[src/rtl/ram_nibble_pkg.sv]
// Shared types and sizes for the nibble read sequencer.
// Latency: n/a (declarations only).
// Backpressure: n/a.
package ram_nibble_pkg;

  parameter int NIB_W     = 4;   // nibble width (RAM word width / 2)
  parameter int ADDR_W    = 5;   // nibble address width (RAM word address bits + 1)
  parameter int BUF_DEPTH = 2;   // output buffer entries; also the issue credit limit

  typedef enum logic [1:0] {
    IDLE   = 2'd0,
    RUN    = 2'd1,
    DRAIN  = 2'd2,
    FINISH = 2'd3
  } state_t;

endpackage

[src/rtl/ram_nibble_reader_fifo.sv]
// Two-entry synchronous FIFO holding captured nibbles; head is visible combinationally.
// Latency: a push is visible at o_head on the cycle after the pushing edge.
// Backpressure: the caller's credit scheme keeps it from overflowing; a lossy push is flagged.
module nibble_fifo2
  import ram_nibble_pkg::*;
#(
  parameter int W = NIB_W
) (
  input  logic         clk,
  input  logic         rst_n,
  input  logic         i_push,
  input  logic         i_pop,
  input  logic [W-1:0] i_data,
  output logic [W-1:0] o_head,
  output logic [1:0]   o_count
);

  logic [W-1:0] r_mem [2];
  logic         r_rd_ptr;
  logic         r_wr_ptr;
  logic [1:0]   r_count;
  logic         w_full;
  logic         w_pop;
  logic         w_push;

  assign w_full  = (r_count == 2'(BUF_DEPTH));
  assign w_pop   = i_pop && (r_count != 2'd0);
  // A push into a full buffer is only lossless if the head leaves on the same edge.
  assign w_push  = i_push && (!w_full || w_pop);
  assign o_head  = r_mem[r_rd_ptr];
  assign o_count = r_count;

  // Storage, pointers and occupancy update.
  always_ff @(posedge clk or negedge rst_n) begin
    if (!rst_n) begin
      r_mem[0] <= '0;
      r_mem[1] <= '0;
      r_rd_ptr <= 1'b0;
      r_wr_ptr <= 1'b0;
      r_count  <= 2'd0;
    end else begin
      if (w_push) begin
        r_mem[r_wr_ptr] <= i_data;
        r_wr_ptr        <= ~r_wr_ptr;
      end
      if (w_pop) begin
        r_rd_ptr <= ~r_rd_ptr;
      end
      case ({w_push, w_pop})
        2'b10:   r_count <= r_count + 2'd1;
        2'b01:   r_count <= r_count - 2'd1;
        default: r_count <= r_count;
      endcase
    end
  end

  a_no_overflow: assert property (@(posedge clk) disable iff (!rst_n)
    !(i_push && w_full && !w_pop));

endmodule

[src/rtl/ram_nibble_reader.sv]
// Walks a run of nibble addresses, one RAM read per cycle, and streams the nibbles out in order.
// Latency: start at edge 0, first read at edge 1, first out_valid after edge 2; 1 nibble/cycle.
// Backpressure: reads stop issuing once buffered + in-flight nibbles would exceed 2.
module ram_nibble_reader
  import ram_nibble_pkg::*;
#(
  parameter int DEPTH = ADDR_W - 1,
  parameter int WIDTH = 2 * NIB_W
) (
  input  logic               clk,
  input  logic               reset_n,
  input  logic               start,
  input  logic [DEPTH:0]     start_addr,
  input  logic [DEPTH+1:0]   count,
  output logic [DEPTH:0]     readAddr,
  input  logic [WIDTH/2-1:0] ram_dout,
  output logic [WIDTH/2-1:0] out_data,
  output logic               out_valid,
  input  logic               out_ready,
  output logic               busy,
  output logic               done
);

  localparam int AW = DEPTH + 1;
  localparam int CW = DEPTH + 2;
  localparam int NW = WIDTH / 2;

  state_t        r_state;
  state_t        w_state_nxt;
  logic [AW-1:0] r_addr;
  logic [CW-1:0] r_remaining;
  logic          r_inflight;

  logic [1:0]    w_buf_count;
  logic [NW-1:0] w_head;
  logic          w_pop;
  logic [2:0]    w_occ;
  logic [2:0]    w_lim;
  logic          w_rd_issue;
  logic          w_load;

  assign w_pop = out_valid & out_ready;

  // Occupancy counts the nibble still coming back from the RAM, so a pop this
  // cycle frees exactly one credit for a new read.
  assign w_occ      = {1'b0, w_buf_count} + {2'b00, r_inflight};
  assign w_lim      = 3'(BUF_DEPTH) + {2'b00, w_pop};
  assign w_rd_issue = (r_state == RUN) && (r_remaining != '0) && (w_occ < w_lim);
  assign w_load     = (r_state == IDLE) && start && (count != '0);

  assign readAddr  = r_addr;
  assign out_data  = w_head;
  assign out_valid = (w_buf_count != 2'd0);

  // State register.
  always_ff @(posedge clk or negedge reset_n) begin
    if (!reset_n) begin
      r_state <= IDLE;
    end else begin
      r_state <= w_state_nxt;
    end
  end

  // Next state plus busy/done decode.
  always_comb begin
    w_state_nxt = r_state;
    busy        = 1'b0;
    done        = 1'b0;
    case (r_state)
      IDLE: begin
        if (start) begin
          w_state_nxt = (count != '0) ? RUN : FINISH;
        end
      end
      RUN: begin
        busy = 1'b1;
        if (w_rd_issue && (r_remaining == CW'(1))) begin
          w_state_nxt = DRAIN;
        end
      end
      DRAIN: begin
        busy = 1'b1;
        if (!r_inflight && (w_buf_count == 2'd0) && !w_pop) begin
          w_state_nxt = FINISH;
        end
      end
      FINISH: begin
        done        = 1'b1;
        w_state_nxt = IDLE;
      end
      default: w_state_nxt = IDLE;
    endcase
  end

  // Address walk, remaining count and the one-cycle read-latency tracker.
  always_ff @(posedge clk or negedge reset_n) begin
    if (!reset_n) begin
      r_addr      <= '0;
      r_remaining <= '0;
      r_inflight  <= 1'b0;
    end else begin
      r_inflight <= w_rd_issue;
      if (w_load) begin
        r_addr      <= start_addr;
        r_remaining <= count;
      end else if (w_rd_issue) begin
        r_addr      <= r_addr + AW'(1);
        r_remaining <= r_remaining - CW'(1);
      end
    end
  end

  // The RAM data for a read issued last edge is captured here.
  nibble_fifo2 #(
    .W (NW)
  ) u_buf (
    .clk     (clk),
    .rst_n   (reset_n),
    .i_push  (r_inflight),
    .i_pop   (w_pop),
    .i_data  (ram_dout),
    .o_head  (w_head),
    .o_count (w_buf_count)
  );

endmodule

[config.mk]
export PLATFORM = asap7
export DESIGN_NAME = ram_nibble_reader
export DESIGN_NICKNAME = d
export VERILOG_FILES = /design/src/rtl/ram_nibble_pkg.sv /design/src/rtl/ram_nibble_reader_fifo.sv /design/src/rtl/ram_nibble_reader.sv
export SDC_FILE = /design/constraint.sdc
export NUM_CORES = 1
export LEC_CHECK = 0
export BUFFER_PORTS_ARGS = -buffer_cell BUFx2_ASAP7_75t_R
export CORE_MARGIN = 2
export CORE_UTILIZATION = 25
export CORNER = TC
export DETAILED_ROUTE_END_ITERATION = 8
export PLACE_DENSITY_LB_ADDON = 0.15
export SLEW_MARGIN = 20
export SYNTH_ARGS = -nofsm -noshare
export SYNTH_HDL_FRONTEND = slang
export SYNTH_SLANG_ARGS = --single-unit
[constraint.sdc]
# times in ps, capacitances in fF
create_clock -name clk -period 350 [get_ports clk]
set_clock_uncertainty 10 [all_clocks]
set_input_delay 70 -clock clk [delete_from_list [all_inputs] [get_ports clk]]
set_output_delay 70 -clock clk [all_outputs]
set_load 1 [all_outputs]
-- After elaboration in Yosys (flattened, before gate mapping)
Cells that the tools add are included.
- bits in registers: 26
- input bits: 19
- output and inout port bits: 12
- add/subtract/negate cells: 6
- $lt $le $gt $ge: 4
- equal/unequal tests: 10
- multiplexer cells: 18
- bitwise logic cells: 5
- reduce and logical (&&, ||, !) cells: 23
- operators by type and width (cell ; number):
    2-to-1 mux 4 bit ; 4
    2-to-1 mux 6 bit ; 2
    nonzero test 6 bit ; 2
    logical AND 1 bit ; 10
    2-to-1 mux 5 bit ; 2
    bitwise mux 8 bit ; 1
    == test 2 bit (second input constant) ; 4
    2-to-1 mux 2 bit ; 4
    case mux 2 bit (4 select lines) ; 1
    == test 6 x 1 -> 1 bit (second input constant) ; 1
    nonzero test 2 bit ; 3
    subtractor 6 x 1 -> 6 bit (second input constant) ; 1
    adder 5 x 1 -> 5 bit (second input constant) ; 1
    demux 4 bit (select 1 bit) ; 1
    == test 2 x 1 -> 1 bit (second input constant) ; 2
    >= comparator 2 bit (second input constant) ; 2
    logical NOT 2 bit ; 2
    != test 2 bit (second input constant) ; 2
    inverter 1 -> 2 bit ; 2
    case mux 2 bit (2 select lines) ; 1
    adder 2 x 1 -> 3 bit ; 1
    adder 2 x 1 -> 3 bit (first input constant) ; 1
    logical NOT 1 bit ; 3
    < comparator 3 bit ; 1
    10 further kinds ; 12

-- Longest topological paths before layout
Gate-level depths: netlist of the first run.
- depth after elaboration: 8
- depth in mapped cells: 7
- depth with buffers taken out: 5

-- Cells and area by module
From an unflattened synthesis of the first run, not the netlist that was laid out.
- cell total of the unflattened synthesis: 171
- area total of the unflattened synthesis: 23.970 µm²
- modules (own cells, without submodules) (module ; times used ; cells each ; area each (µm²)):
    ram_nibble_reader ; 1 ; 102 ; 13.764
    nibble_fifo2 ; 1 ; 69 ; 10.206

-- Worst setup path after synthesis of the first run
No wires, ideal clock.
- kind: reg-to-reg
- from: register r_remaining[3]
- to: register r_remaining[2]
- arrival time: 240.9 ps
- setup slack: 73.8 ps
- stages on the path, launching flop included: 7
- buffers on the path: 1
- clock period less this slack: 276.2 ps
- cells stage by stage: DFFASRHQNx1 > AND5x2 > AOI211x1 > AND2x4 > BUFx12f > AO32x1 > AOI21x1
- cells in the longest elaborated chain, start to end: 4
- ends and longest elaborated chain (element ; RTL line ; source):
    start, declared ; ram_nibble_reader.sv:31 ; logic [CW-1:0] r_remaining;
    start signal, assigned ; ram_nibble_reader.sv:105 ; r_remaining <= count;
    start signal, assigned ; ram_nibble_reader.sv:108 ; r_remaining <= r_remaining - CW'(1);
    nonzero test 6 bit ; ram_nibble_reader.sv:48 ; assign w_rd_issue = (r_state == RUN) && (r_remaining != '0) && (w_occ < w_lim);
    logical AND 1 bit (2 in a row) ; ram_nibble_reader.sv:48 ;
    named net w_rd_issue ; ram_nibble_reader.sv:39 ; logic w_rd_issue;
    nonzero test 2 bit (no source line) ; - ;
The timed path passes the listed nets, and every way through them passes these cells.
A chain may end at the register's enable or synchronous reset.

-- Worst setup path after layout of the first run
- from: register u_buf.r_rd_ptr
- to: output port out_data[1]
- cells in the longest elaborated chain, start to end: 4
- ends and longest elaborated chain (element ; RTL line ; source):
    start, declared ; ram_nibble_reader_fifo.sv:19 ; logic r_rd_ptr;
    start signal, assigned ; ram_nibble_reader_fifo.sv:47 ; r_rd_ptr <= ~r_rd_ptr;
    inverter 1 -> 2 bit (not written as such) ; ram_nibble_reader_fifo.sv:30 ; assign o_head = r_mem[r_rd_ptr];
    2-to-1 mux 4 bit (not written as such) (3 in a row) ; ram_nibble_reader_fifo.sv:30 ;
    end, declared ; ram_nibble_reader.sv:17 ; output logic [WIDTH/2-1:0] out_data,
Every way passes these cells. The select of a mux whose other input is x is not followed.

==> impl_metrics.tcl, run 1 <==
set metrics [dict create \
    setup_tns_ps 0 \
    power.total_mw 0.521 \
    firstDrtPassIters 2 \
    hp-class "in2async" \
    areaGrowthSynthToFinish_pct 20.2 \
    syn_area_per_cell_um2 0.141 \
    ys_ff_latch 26 \
    clock_sink_count 26 \
    nets 230 \
    period_needed_ps 305 \
    crit_arrival_ps 225 \
    yosysSeqAreaShare_pct 43.3 \
    status "finished, final reports clean" \
    placement_rows 34 \
    synth_top_area_share_pct 43.3 \
    tightest_slew_ps 120 \
    htreeDepth 1 \
    finalMaxSlewViolations 0 \
    wl_per_cell_um 1.60 \
    clock_path_buffers 2 \
    hold_violations 0 \
    track_usage_pct 2.97 \
    cts_tree "built" \
    path_cells "NAND2x1 > OA21x2 > BUFx2" \
    num_antenna_cells 0 \
    synth.distinct_cells 31 \
    cap_violations 0 \
    die_h_um 13.5 \
    core_area_um2 86.8 \
    final_antenna_net_count 0 \
    ctsHoldBuffers 0 \
    synth_top_cell_by_area "DFFASRHQNx1" \
    wl_m4_um 42 \
    drc_errors 0 \
    root_buffer "BUFx2" \
    async_reset_ff_share_pct 100 \
    cp-start-kind "flip-flop" \
    m2_length_um 199 \
    slowest_delay_ps 101 \
    clk_latency_ps 52 \
    cpMaxStageDelayCell "DFFASRHQNx1" \
    cts_setup_buffers 0 \
    setup_viol 0 \
    period_share_pct 87.1 \
    synth_area_um2 22.7 \
    ir_drop_mv 3.53 \
    start_util_pct 26.2 \
    ys_warn_count 1 \
    yosysMostFrequentCell "DFFASRHQNx1" \
    vias 1514 \
    grt_overflow 0 \
    synth_cells 161 \
    io_pins 31 \
    fmax_ghz 3.28 \
    route.m3.wl_um 192 \
    routabilityCongestion 0.503 \
    ys.flop_type "DFFASRHQNx1" \
    die_w_um 13.5 \
    cts_made_buffers 3 \
    clk_pin_slew_ps 46 \
    relSlewSlack_pct 62.5 \
    required_ps 270 \
    endpoint_kind "primary output" \
    die-area_um2 183 \
    drive_gt1_share_pct 36.7 \
    cts-resized-gates 0 \
    synth_commonest_cells "DFFASRHQNx1, NAND2x1, INVx1" \
    vias_per_cell 5.45 \
    grt_setup_unrepaired "no" \
    cp_max_fo 9 \
    synth_area_leaders "DFFASRHQNx1, NAND2x1, OA21x2" \
    grt_pass1_vias 1390 \
    powerDensity_nw_per_um2 19000 \
    grt_max_degree 27 \
    crit_type "reg2out" \
    grt_pass1_wl_um 694 \
    port-buffer-count 30 \
    p_leak_nw 16.9 \
    routed_wirelength_um 446 \
    dpl.hpwl_um 350 \
    initialDrtViolationCount 31 \
]
[where the power goes]
group	total (mW)	switching [mW]	internal (mW)
clock network	0.0372	0.0270	0.0102
logic	0.280	0.121	0.159
registers	0.204	0.0529	0.151
[worst paths after layout]
check,start,endpoint,slack [ps],cells past startpoint
min in group clk,ram_dout[1],u_buf.r_mem[5],22,2
setup reg to reg,r_remaining[3],r_remaining[4],62,5
hold reg to reg,r_remaining[2],r_remaining[2],57,1
setup / recovery,u_buf.r_rd_ptr,out_data[1],45,3
hold / removal,reset_n,u_buf.r_mem[5],17,1
max in group asynchronous,reset_n,r_remaining[0],280,1
[stage by stage]
step                instances  hold slack [ps]  setup slack, ps  util [%]  cell area [um2]
floorplan                 186             38.8             73.8         -             23.8
global placement          274             59.4             62.7      31.2             27.0
detailed placement        274             58.8             61.3      31.2             27.0
CTS                       278             18.2             38.6      31.5             27.3
global route              278             15.4             29.9      31.5             27.3
finish                    278             16.9             45.0      31.5             27.3
[worst max-delay path: cells and delay by family (launching register included)]
kind | cells | cell delay, ps
flip-flops | 1 | 101
AND/OR/NAND/NOR | 1 | 28
AO/OA/AOI/OAI | 1 | 24
buffers and inverters | 1 | 19
[state kept, by name (all words and copies together) (netlist names)]
signal	cells
readAddr	5
u_buf.o_count	2
r_inflight	1
r_remaining	6
r_state	2
u_buf.r_wr_ptr	1
u_buf.r_mem	8
u_buf.r_rd_ptr	1
[placed cells by master, fill, tap and decap left out, drive strengths merged]
| cell | Yosys | layout |
|---|---|---|
| INV | 20 | 21 |
| AND5 | 1 | 1 |
| OR5 | 1 | 1 |
| OA21 | 15 | 15 |
| OA211 | 4 | 4 |
| AND3 | 4 | 4 |
| AND4 | 2 | 2 |
| OAI21 | 2 | 2 |
| XNOR2 | 5 | 5 |
| AND2 | 10 | 10 |
| BUF | 10 | 33 |
| NAND2 | 19 | 19 |
| OR3 | 4 | 4 |
| OR2 | 3 | 3 |
| AOI211 | 3 | 3 |
| DFFASRHQN | 26 | 26 |
| XOR2 | 1 | 1 |
| AO32 | 2 | 2 |
| AO221 | 3 | 3 |
| AOI21 | 4 | 4 |
| NOR2 | 5 | 5 |
| AO21 | 12 | 12 |
| TIEHI | 1 | 26 |
| OR4 | 4 | 4 |
[layer usage]
metal  track usage, %  share of wire [%]  up-vias
M4               1.97                9.4       12
M1                  -                  -      609
M7                  0                  0        -
M2               6.83                 45      845
M5              0.671                2.5        0
M6                  0                  0        0
M3               5.19                 43       48
[final cells by class]
| cell class | count | area [um2] |
|---|---|---|
| timing repair buffer | 30 | 2.19 |
| fill | 457 | 59.4 |
| clock buffer | 3 | 0.219 |
| tap | 68 | 1.98 |
| clock inverter | 1 | 0.0729 |
| sequential | 26 | 9.86 |
| inverter | 20 | 0.904 |
| multi-input combinational | 104 | 11.0 |
| tie | 26 | 1.14 |
[logic make-up after synthesis]
logic type / share of synthesized area [%]
DFF: 43.3
buffers and inverters: 8.21
other: 0.192
AOI/OAI and AO/OA: 21.9
xor gates and xnor gates: 4.29
and+or+nand+nor: 22.1
Power figures use the tool's default switching activity.
==> inputs of run 2 (changes only) <==
--- a/config.mk
+++ b/config.mk
@@ -5,7 +5,7 @@
 export SDC_FILE = /design/constraint.sdc
 export NUM_CORES = 1
 export LEC_CHECK = 0
-export BUFFER_PORTS_ARGS = -buffer_cell BUFx2_ASAP7_75t_R
+export BUFFER_PORTS_ARGS = -buffer_cell BUFx4_ASAP7_75t_R
 export CORE_MARGIN = 2
 export CORE_UTILIZATION = 25
 export CORNER = TC
==> run 2 against run 1 <==
Effect of this change: register-to-register slack barely moved; clock power grew 2%; core utilization rose by 1.0 points; highest routed layer unchanged.
==> impl_metrics.tcl, run 2 (synthesis results as in run 1) <==
set metrics [dict create \
    clk_latency_ps 52 \
    period_share_pct 88.7 \
    period_needed_ps 310 \
    placement_rows 34 \
    endpoint_kind "primary output" \
    critPathTopFamily "flip-flops" \
    num_antenna_cells 0 \
    io_pins 31 \
    crit_type "reg2out" \
    setup_tns_ps 0 \
    cts_made_buffers 3 \
    htreeDepth 1 \
    clock_path_buffers 2 \
    nets 230 \
    final_common_cell "BUFx4" \
    slowest_delay_ps 102 \
    ir_drop_mv 3.30 \
    instances_no_fill 278 \
    track_usage_pct 3.11 \
    p_leak_nw 18.5 \
    cp_max_fo 9 \
    finalMaxSlewViolations 0 \
    firstDrtPassIters 2 \
    wl_per_cell_um 1.63 \
    port-buffer-count 30 \
    route.m3.wl_um 200 \
    clock_sink_count 26 \
    crit_arrival_ps 230 \
    m2_length_um 204 \
    status "finished, final reports clean" \
    areaGrowthSynthToFinish_pct 24.0 \
    relSlewSlack_pct 72.2 \
    setup_viol 0 \
    path_cells "NAND2x1 > OA21x2 > BUFx4" \
    r2r-start "r_remaining[3]" \
    dpl_worst_slack_ps 62.9 \
    start_util_pct 26.2 \
    wl_m4_um 40 \
    die_h_um 13.5 \
    root_buffer "BUFx2" \
    cpMaxStageDelayCell "DFFASRHQNx1" \
    routed_wirelength_um 453 \
    grt_pass1_vias 1402 \
    grt_pass1_wl_um 723 \
    clk_pin_slew_ps 46 \
    final_antenna_net_count 0 \
    crit_buf_inv 1 \
    drc_errors 0 \
    cts_tree "built" \
    routabilityCongestion 0.502 \
    hold_violations 0 \
    place_inst 274 \
    powerDensity_nw_per_um2 19100 \
    cp_num_cells 3 \
    vias 1500 \
    grt_setup_unrepaired "no" \
    required_ps 270 \
    cts-resized-gates 0 \
    cp-start-kind "flip-flop" \
    ctsHoldBuffers 0 \
    vias_per_cell 5.40 \
    cap_violations 0 \
    die_w_um 13.5 \
    cts_setup_buffers 0 \
    die-area_um2 183 \
    most-common-layout-cells "BUFx4, DFFASRHQNx1, TIEHIx1" \
    ff2ff_path_depth 5 \
    largest_reg_flops 8 \
    grt_overflow 0 \
    core_area_um2 86.8 \
    drive_gt1_share_pct 36.7 \
    setup_ws_ps 39.7 \
    grt_max_degree 27 \
    dpl.hpwl_um 352 \
    tightest_slew_ps 88.9 \
    initialDrtViolationCount 27 \
    fmax_ghz 3.22 \
    hp-class "in2async" \
    crit_start "u_buf.r_rd_ptr" \
    regMostFlops "u_buf.r_mem" \
]
## run 2: path summary, 6_finish.rpt
kind	end	slack [ps]
worst min register to register	r_remaining[2]	56
max in group asynchronous	r_remaining[4]	297
worst max-delay path	out_data[1]	40
min in group clk	u_buf.r_mem[5]	29
worst min-delay path	u_buf.r_rd_ptr	9
worst max register to register	r_remaining[4]	62
## run 2: layout make-up
| class | instances | area [um2] |
|---|---|---|
| tap | 68 | 1.98 |
| timing repair buffer | 30 | 3.06 |
| fill | 454 | 58.5 |
| sequential | 26 | 9.86 |
| clock inverter | 1 | 0.0729 |
| clock buffer | 3 | 0.219 |
| multi-input combinational | 104 | 11.0 |
| inverter | 20 | 0.904 |
| tie | 26 | 1.14 |
## run 2: through the flow
stage	power, mW	hold slack (ps)	util, %	area, um2
floorplan	0.463	38.8	-	23.8
global placement	0.508	59.2	32.2	27.9
detailed placement	0.507	58.4	32.2	27.9
CTS	0.545	8.20	32.5	28.2
global route	0.565	5.59	32.5	28.2
finish	0.538	8.86	32.5	28.2
## run 2: where the power goes
part	leakage (nW)	switching (mW)	internal [mW]
combinational	13.6	0.120	0.175
clock	0.281	0.0278	0.0102
sequential	4.68	0.0533	0.151
## run 2: layer usage
layer	track usage (%)	part of all wire, %	up-vias
M1	-	-	609
M2	7.15	45	834
M3	5.62	44	47
M4	1.90	8.8	10
M5	0.626	2.0	0
M6	0	0	0
M7	0	0	-
## run 2: worst register-to-register path: stages (launching register included)
cell and delay (ps):
DFFASRHQNx1 90, AND5x2 49, AOI211x1 25, AND2x4 37
AND4x2 44, AO221x1 22
==> inputs of run 3 (changes only) <==
--- a/config.mk
+++ b/config.mk
@@ -6,12 +6,14 @@
 export NUM_CORES = 1
 export LEC_CHECK = 0
 export BUFFER_PORTS_ARGS = -buffer_cell BUFx4_ASAP7_75t_R
-export CORE_MARGIN = 2
 export CORE_UTILIZATION = 25
 export CORNER = TC
+export CTS_BUF_LIST = BUFx8_ASAP7_75t_R BUFx16f_ASAP7_75t_R
 export DETAILED_ROUTE_END_ITERATION = 8
 export PLACE_DENSITY_LB_ADDON = 0.15
 export SLEW_MARGIN = 20
 export SYNTH_ARGS = -nofsm -noshare
 export SYNTH_HDL_FRONTEND = slang
+export SYNTH_HIERARCHICAL = 1
+export SYNTH_MINIMUM_KEEP_SIZE = 0
 export SYNTH_SLANG_ARGS = --single-unit
==> run 3 against run 2 <==
Effect of this change: via count grew 17%; clock-buffer cell count is the same; non-clock buffer count grew 4; clock power grew 46%; design area grew 8.0%; first-iteration DRC count grew to 2.6 times the previous value; final cell count grew 6.5%; sequential cell count is the same.
==> impl_metrics.tcl, run 3 <==
set metrics [dict create \
    instances_no_fill 296 \
    ys_warn_count 33 \
    clock_path_buffers 2 \
    ys.flop_type "DFFASRHQNx1" \
    p_leak_nw 19.6 \
    core_area_um2 91.9 \
    p_int_mw 0.369 \
    ctsHoldBuffers 0 \
    synth_cells 171 \
    crit_type "reg2out" \
    grt_overflow 0 \
    setup_viol 0 \
    tightest_slew_ps 93.7 \
    syn_area_per_cell_um2 0.140 \
    cts_setup_buffers 0 \
    dpl_worst_slack_ps 24.6 \
    start_util_pct 26.1 \
    track_usage_pct 4.40 \
    cts_made_buffers 3 \
    status "finished, final reports clean" \
    yosysMostFrequentCell "INVx1" \
    m2_length_um 210 \
    route.m3.wl_um 229 \
    num-fill-cells 481 \
    routabilityCongestion 0.565 \
    grt_pass1_vias 1624 \
    routed_wirelength_um 489 \
    crit_arrival_ps 217 \
    seq_area_um2 9.86 \
    cp-start-kind "flip-flop" \
    clk_pin_slew_ps 17 \
    hold_violations 0 \
    wl_m4_um 22 \
    synth_commonest_cells "INVx1, DFFASRHQNx1, AND3x1" \
    drc_errors 0 \
    power.total_mw 0.599 \
    p_clk_share_pct 9.2 \
    setup_ws_ps 52.7 \
    place_inst 293 \
    setup_tns_ps 0 \
    fmax_ghz 3.36 \
    clock_sink_count 26 \
    endpoint_kind "primary output" \
    synth_top_area_share_pct 41.1 \
    placement_rows 35 \
    power.net_switching_mw 0.230 \
    period_share_pct 84.9 \
    vias_per_cell 5.93 \
    grt_setup_unrepaired "no" \
    final_antenna_net_count 0 \
    root_buffer "BUFx8" \
    die_w_um 11.8 \
    grt_max_degree 27 \
    pwr-share-seq_pct 33.4 \
    num_antenna_cells 0 \
    cap_violations 0 \
    regMostFlops "u_buf/r_mem" \
    yosysSeqAreaShare_pct 41.1 \
    powerDensity_nw_per_um2 19700 \
    htreeDepth 1 \
    relSlewSlack_pct 70.7 \
    finalMaxSlewViolations 0 \
    final_common_cell "BUFx4" \
    clk_latency_ps 46 \
    initialDrtViolationCount 69 \
    die_h_um 11.8 \
    port-buffer-count 30 \
    cts_tree "built" \
    hp-class "in2async" \
    synth.distinct_cells 38 \
    ir_drop_mv 3.17 \
    synth_top_cell_by_area "DFFASRHQNx1" \
    largest_reg_flops 8 \
    firstDrtPassIters 4 \
    cp_max_fo 9 \
    async_reset_ff_share_pct 100 \
    nets 247 \
    period_needed_ps 297 \
    drive_gt1_share_pct 37.2 \
    p_comb_share_pct 57.4 \
    wl_per_cell_um 1.65 \
    ys_ff_latch 26 \
    switching_share_pct 38.4 \
    dpl.hpwl_um 381 \
    areaGrowthSynthToFinish_pct 27.1 \
    grt_pass1_wl_um 778 \
    die-area_um2 139 \
    ff2ff_path_depth 5 \
    synth_area_um2 24.0 \
    required_ps 270 \
    synth_area_leaders "DFFASRHQNx1, INVx1, AND3x1" \
    cts-resized-gates 0 \
    multi_input_area_um2 12.1 \
    most-common-layout-cells "BUFx4, INVx1, DFFASRHQNx1, TIEHIx1, AND3x1" \
    io_pins 31 \
    vias 1755 \
]
-- run 3: cell count changes after synthesis, moves of 4 or more --
cell     before  now
INVx1        18   27
NAND2x1      19    8
AND3x1        4   12
AO22x2        0    7
OA21x2       15    7
AO221x2       2    6
AND4x1        1    5
NOR2x1        5    9
AO21x1       12    8
OR3x1         4    0
-- run 3: final cells by class --
| class | instances | share of cell area, % |
|---|---|---|
| flip-flops and latches | 26 | 32.3 |
| inverters | 31 | 4.69 |
| clock buffers | 3 | 1.72 |
| tie cells | 26 | 3.73 |
| well taps | 70 | 6.70 |
| multi-input cells | 106 | 39.6 |
| repair buffers | 34 | 11.2 |
-- run 3: cells by family after synthesis --
family	count (synthesis)	synth area share, %
compound gates	51	27.3
simple gates	51	20.3
buf+inv	37	8.15
flops	26	41.1
xor+xnor	4	2.74
other cells	2	0.365
-- run 3: layer usage --
layer	vias up	GRT usage (%)	part of all wire, %
M7	-	0	0
M6	0	0	0
M5	0	1.74	5.5
M4	28	0.930	4.5
M3	72	8.50	47
M2	970	10.3	43
M1	685	-	-
-- run 3: worst paths after layout --
path | slack (ps) | from | end
max in group asynchronous | 289 | reset_n | u_buf/r_mem[7]
min | 23 | reset_n | u_buf/r_mem[2]
max reg2reg | 59 | r_remaining[0] | readAddr[3]
min reg2reg | 48 | u_buf/r_mem[6] | u_buf/r_mem[6]
max | 53 | u_buf/r_rd_ptr | out_data[0]
min in group clk | 46 | start | r_state[0]
-- run 3: power groups by stage --
stage | registers [mW] | clock network [mW] | logic (mW)
final | 0.200 | 0.0554 | 0.344
after global routing | 0.204 | 0.0586 | 0.363
after CTS | 0.201 | 0.0566 | 0.346
after detailed placement | 0.203 | 0 | 0.345
after global placement | 0.203 | 0 | 0.346
after floorplan | 0.191 | 0 | 0.277
-- run 3: stage by stage --
step                cell area, um2  utilization [%]  hold slack (ps)
global placement              29.9             32.6             48.1
floorplan                     25.0                -             38.8
finish                        30.5             33.2             22.8
global route                  30.5             33.2             23.9
detailed placement            29.9             32.6             48.3
CTS                           30.5             33.2             23.6
-- run 3: critical path, cell delays in order, from the launching register on --
cell         delay [ps]
DFFASRHQNx1          95
NAND2x1              28
OA21x2               25
BUFx4                23
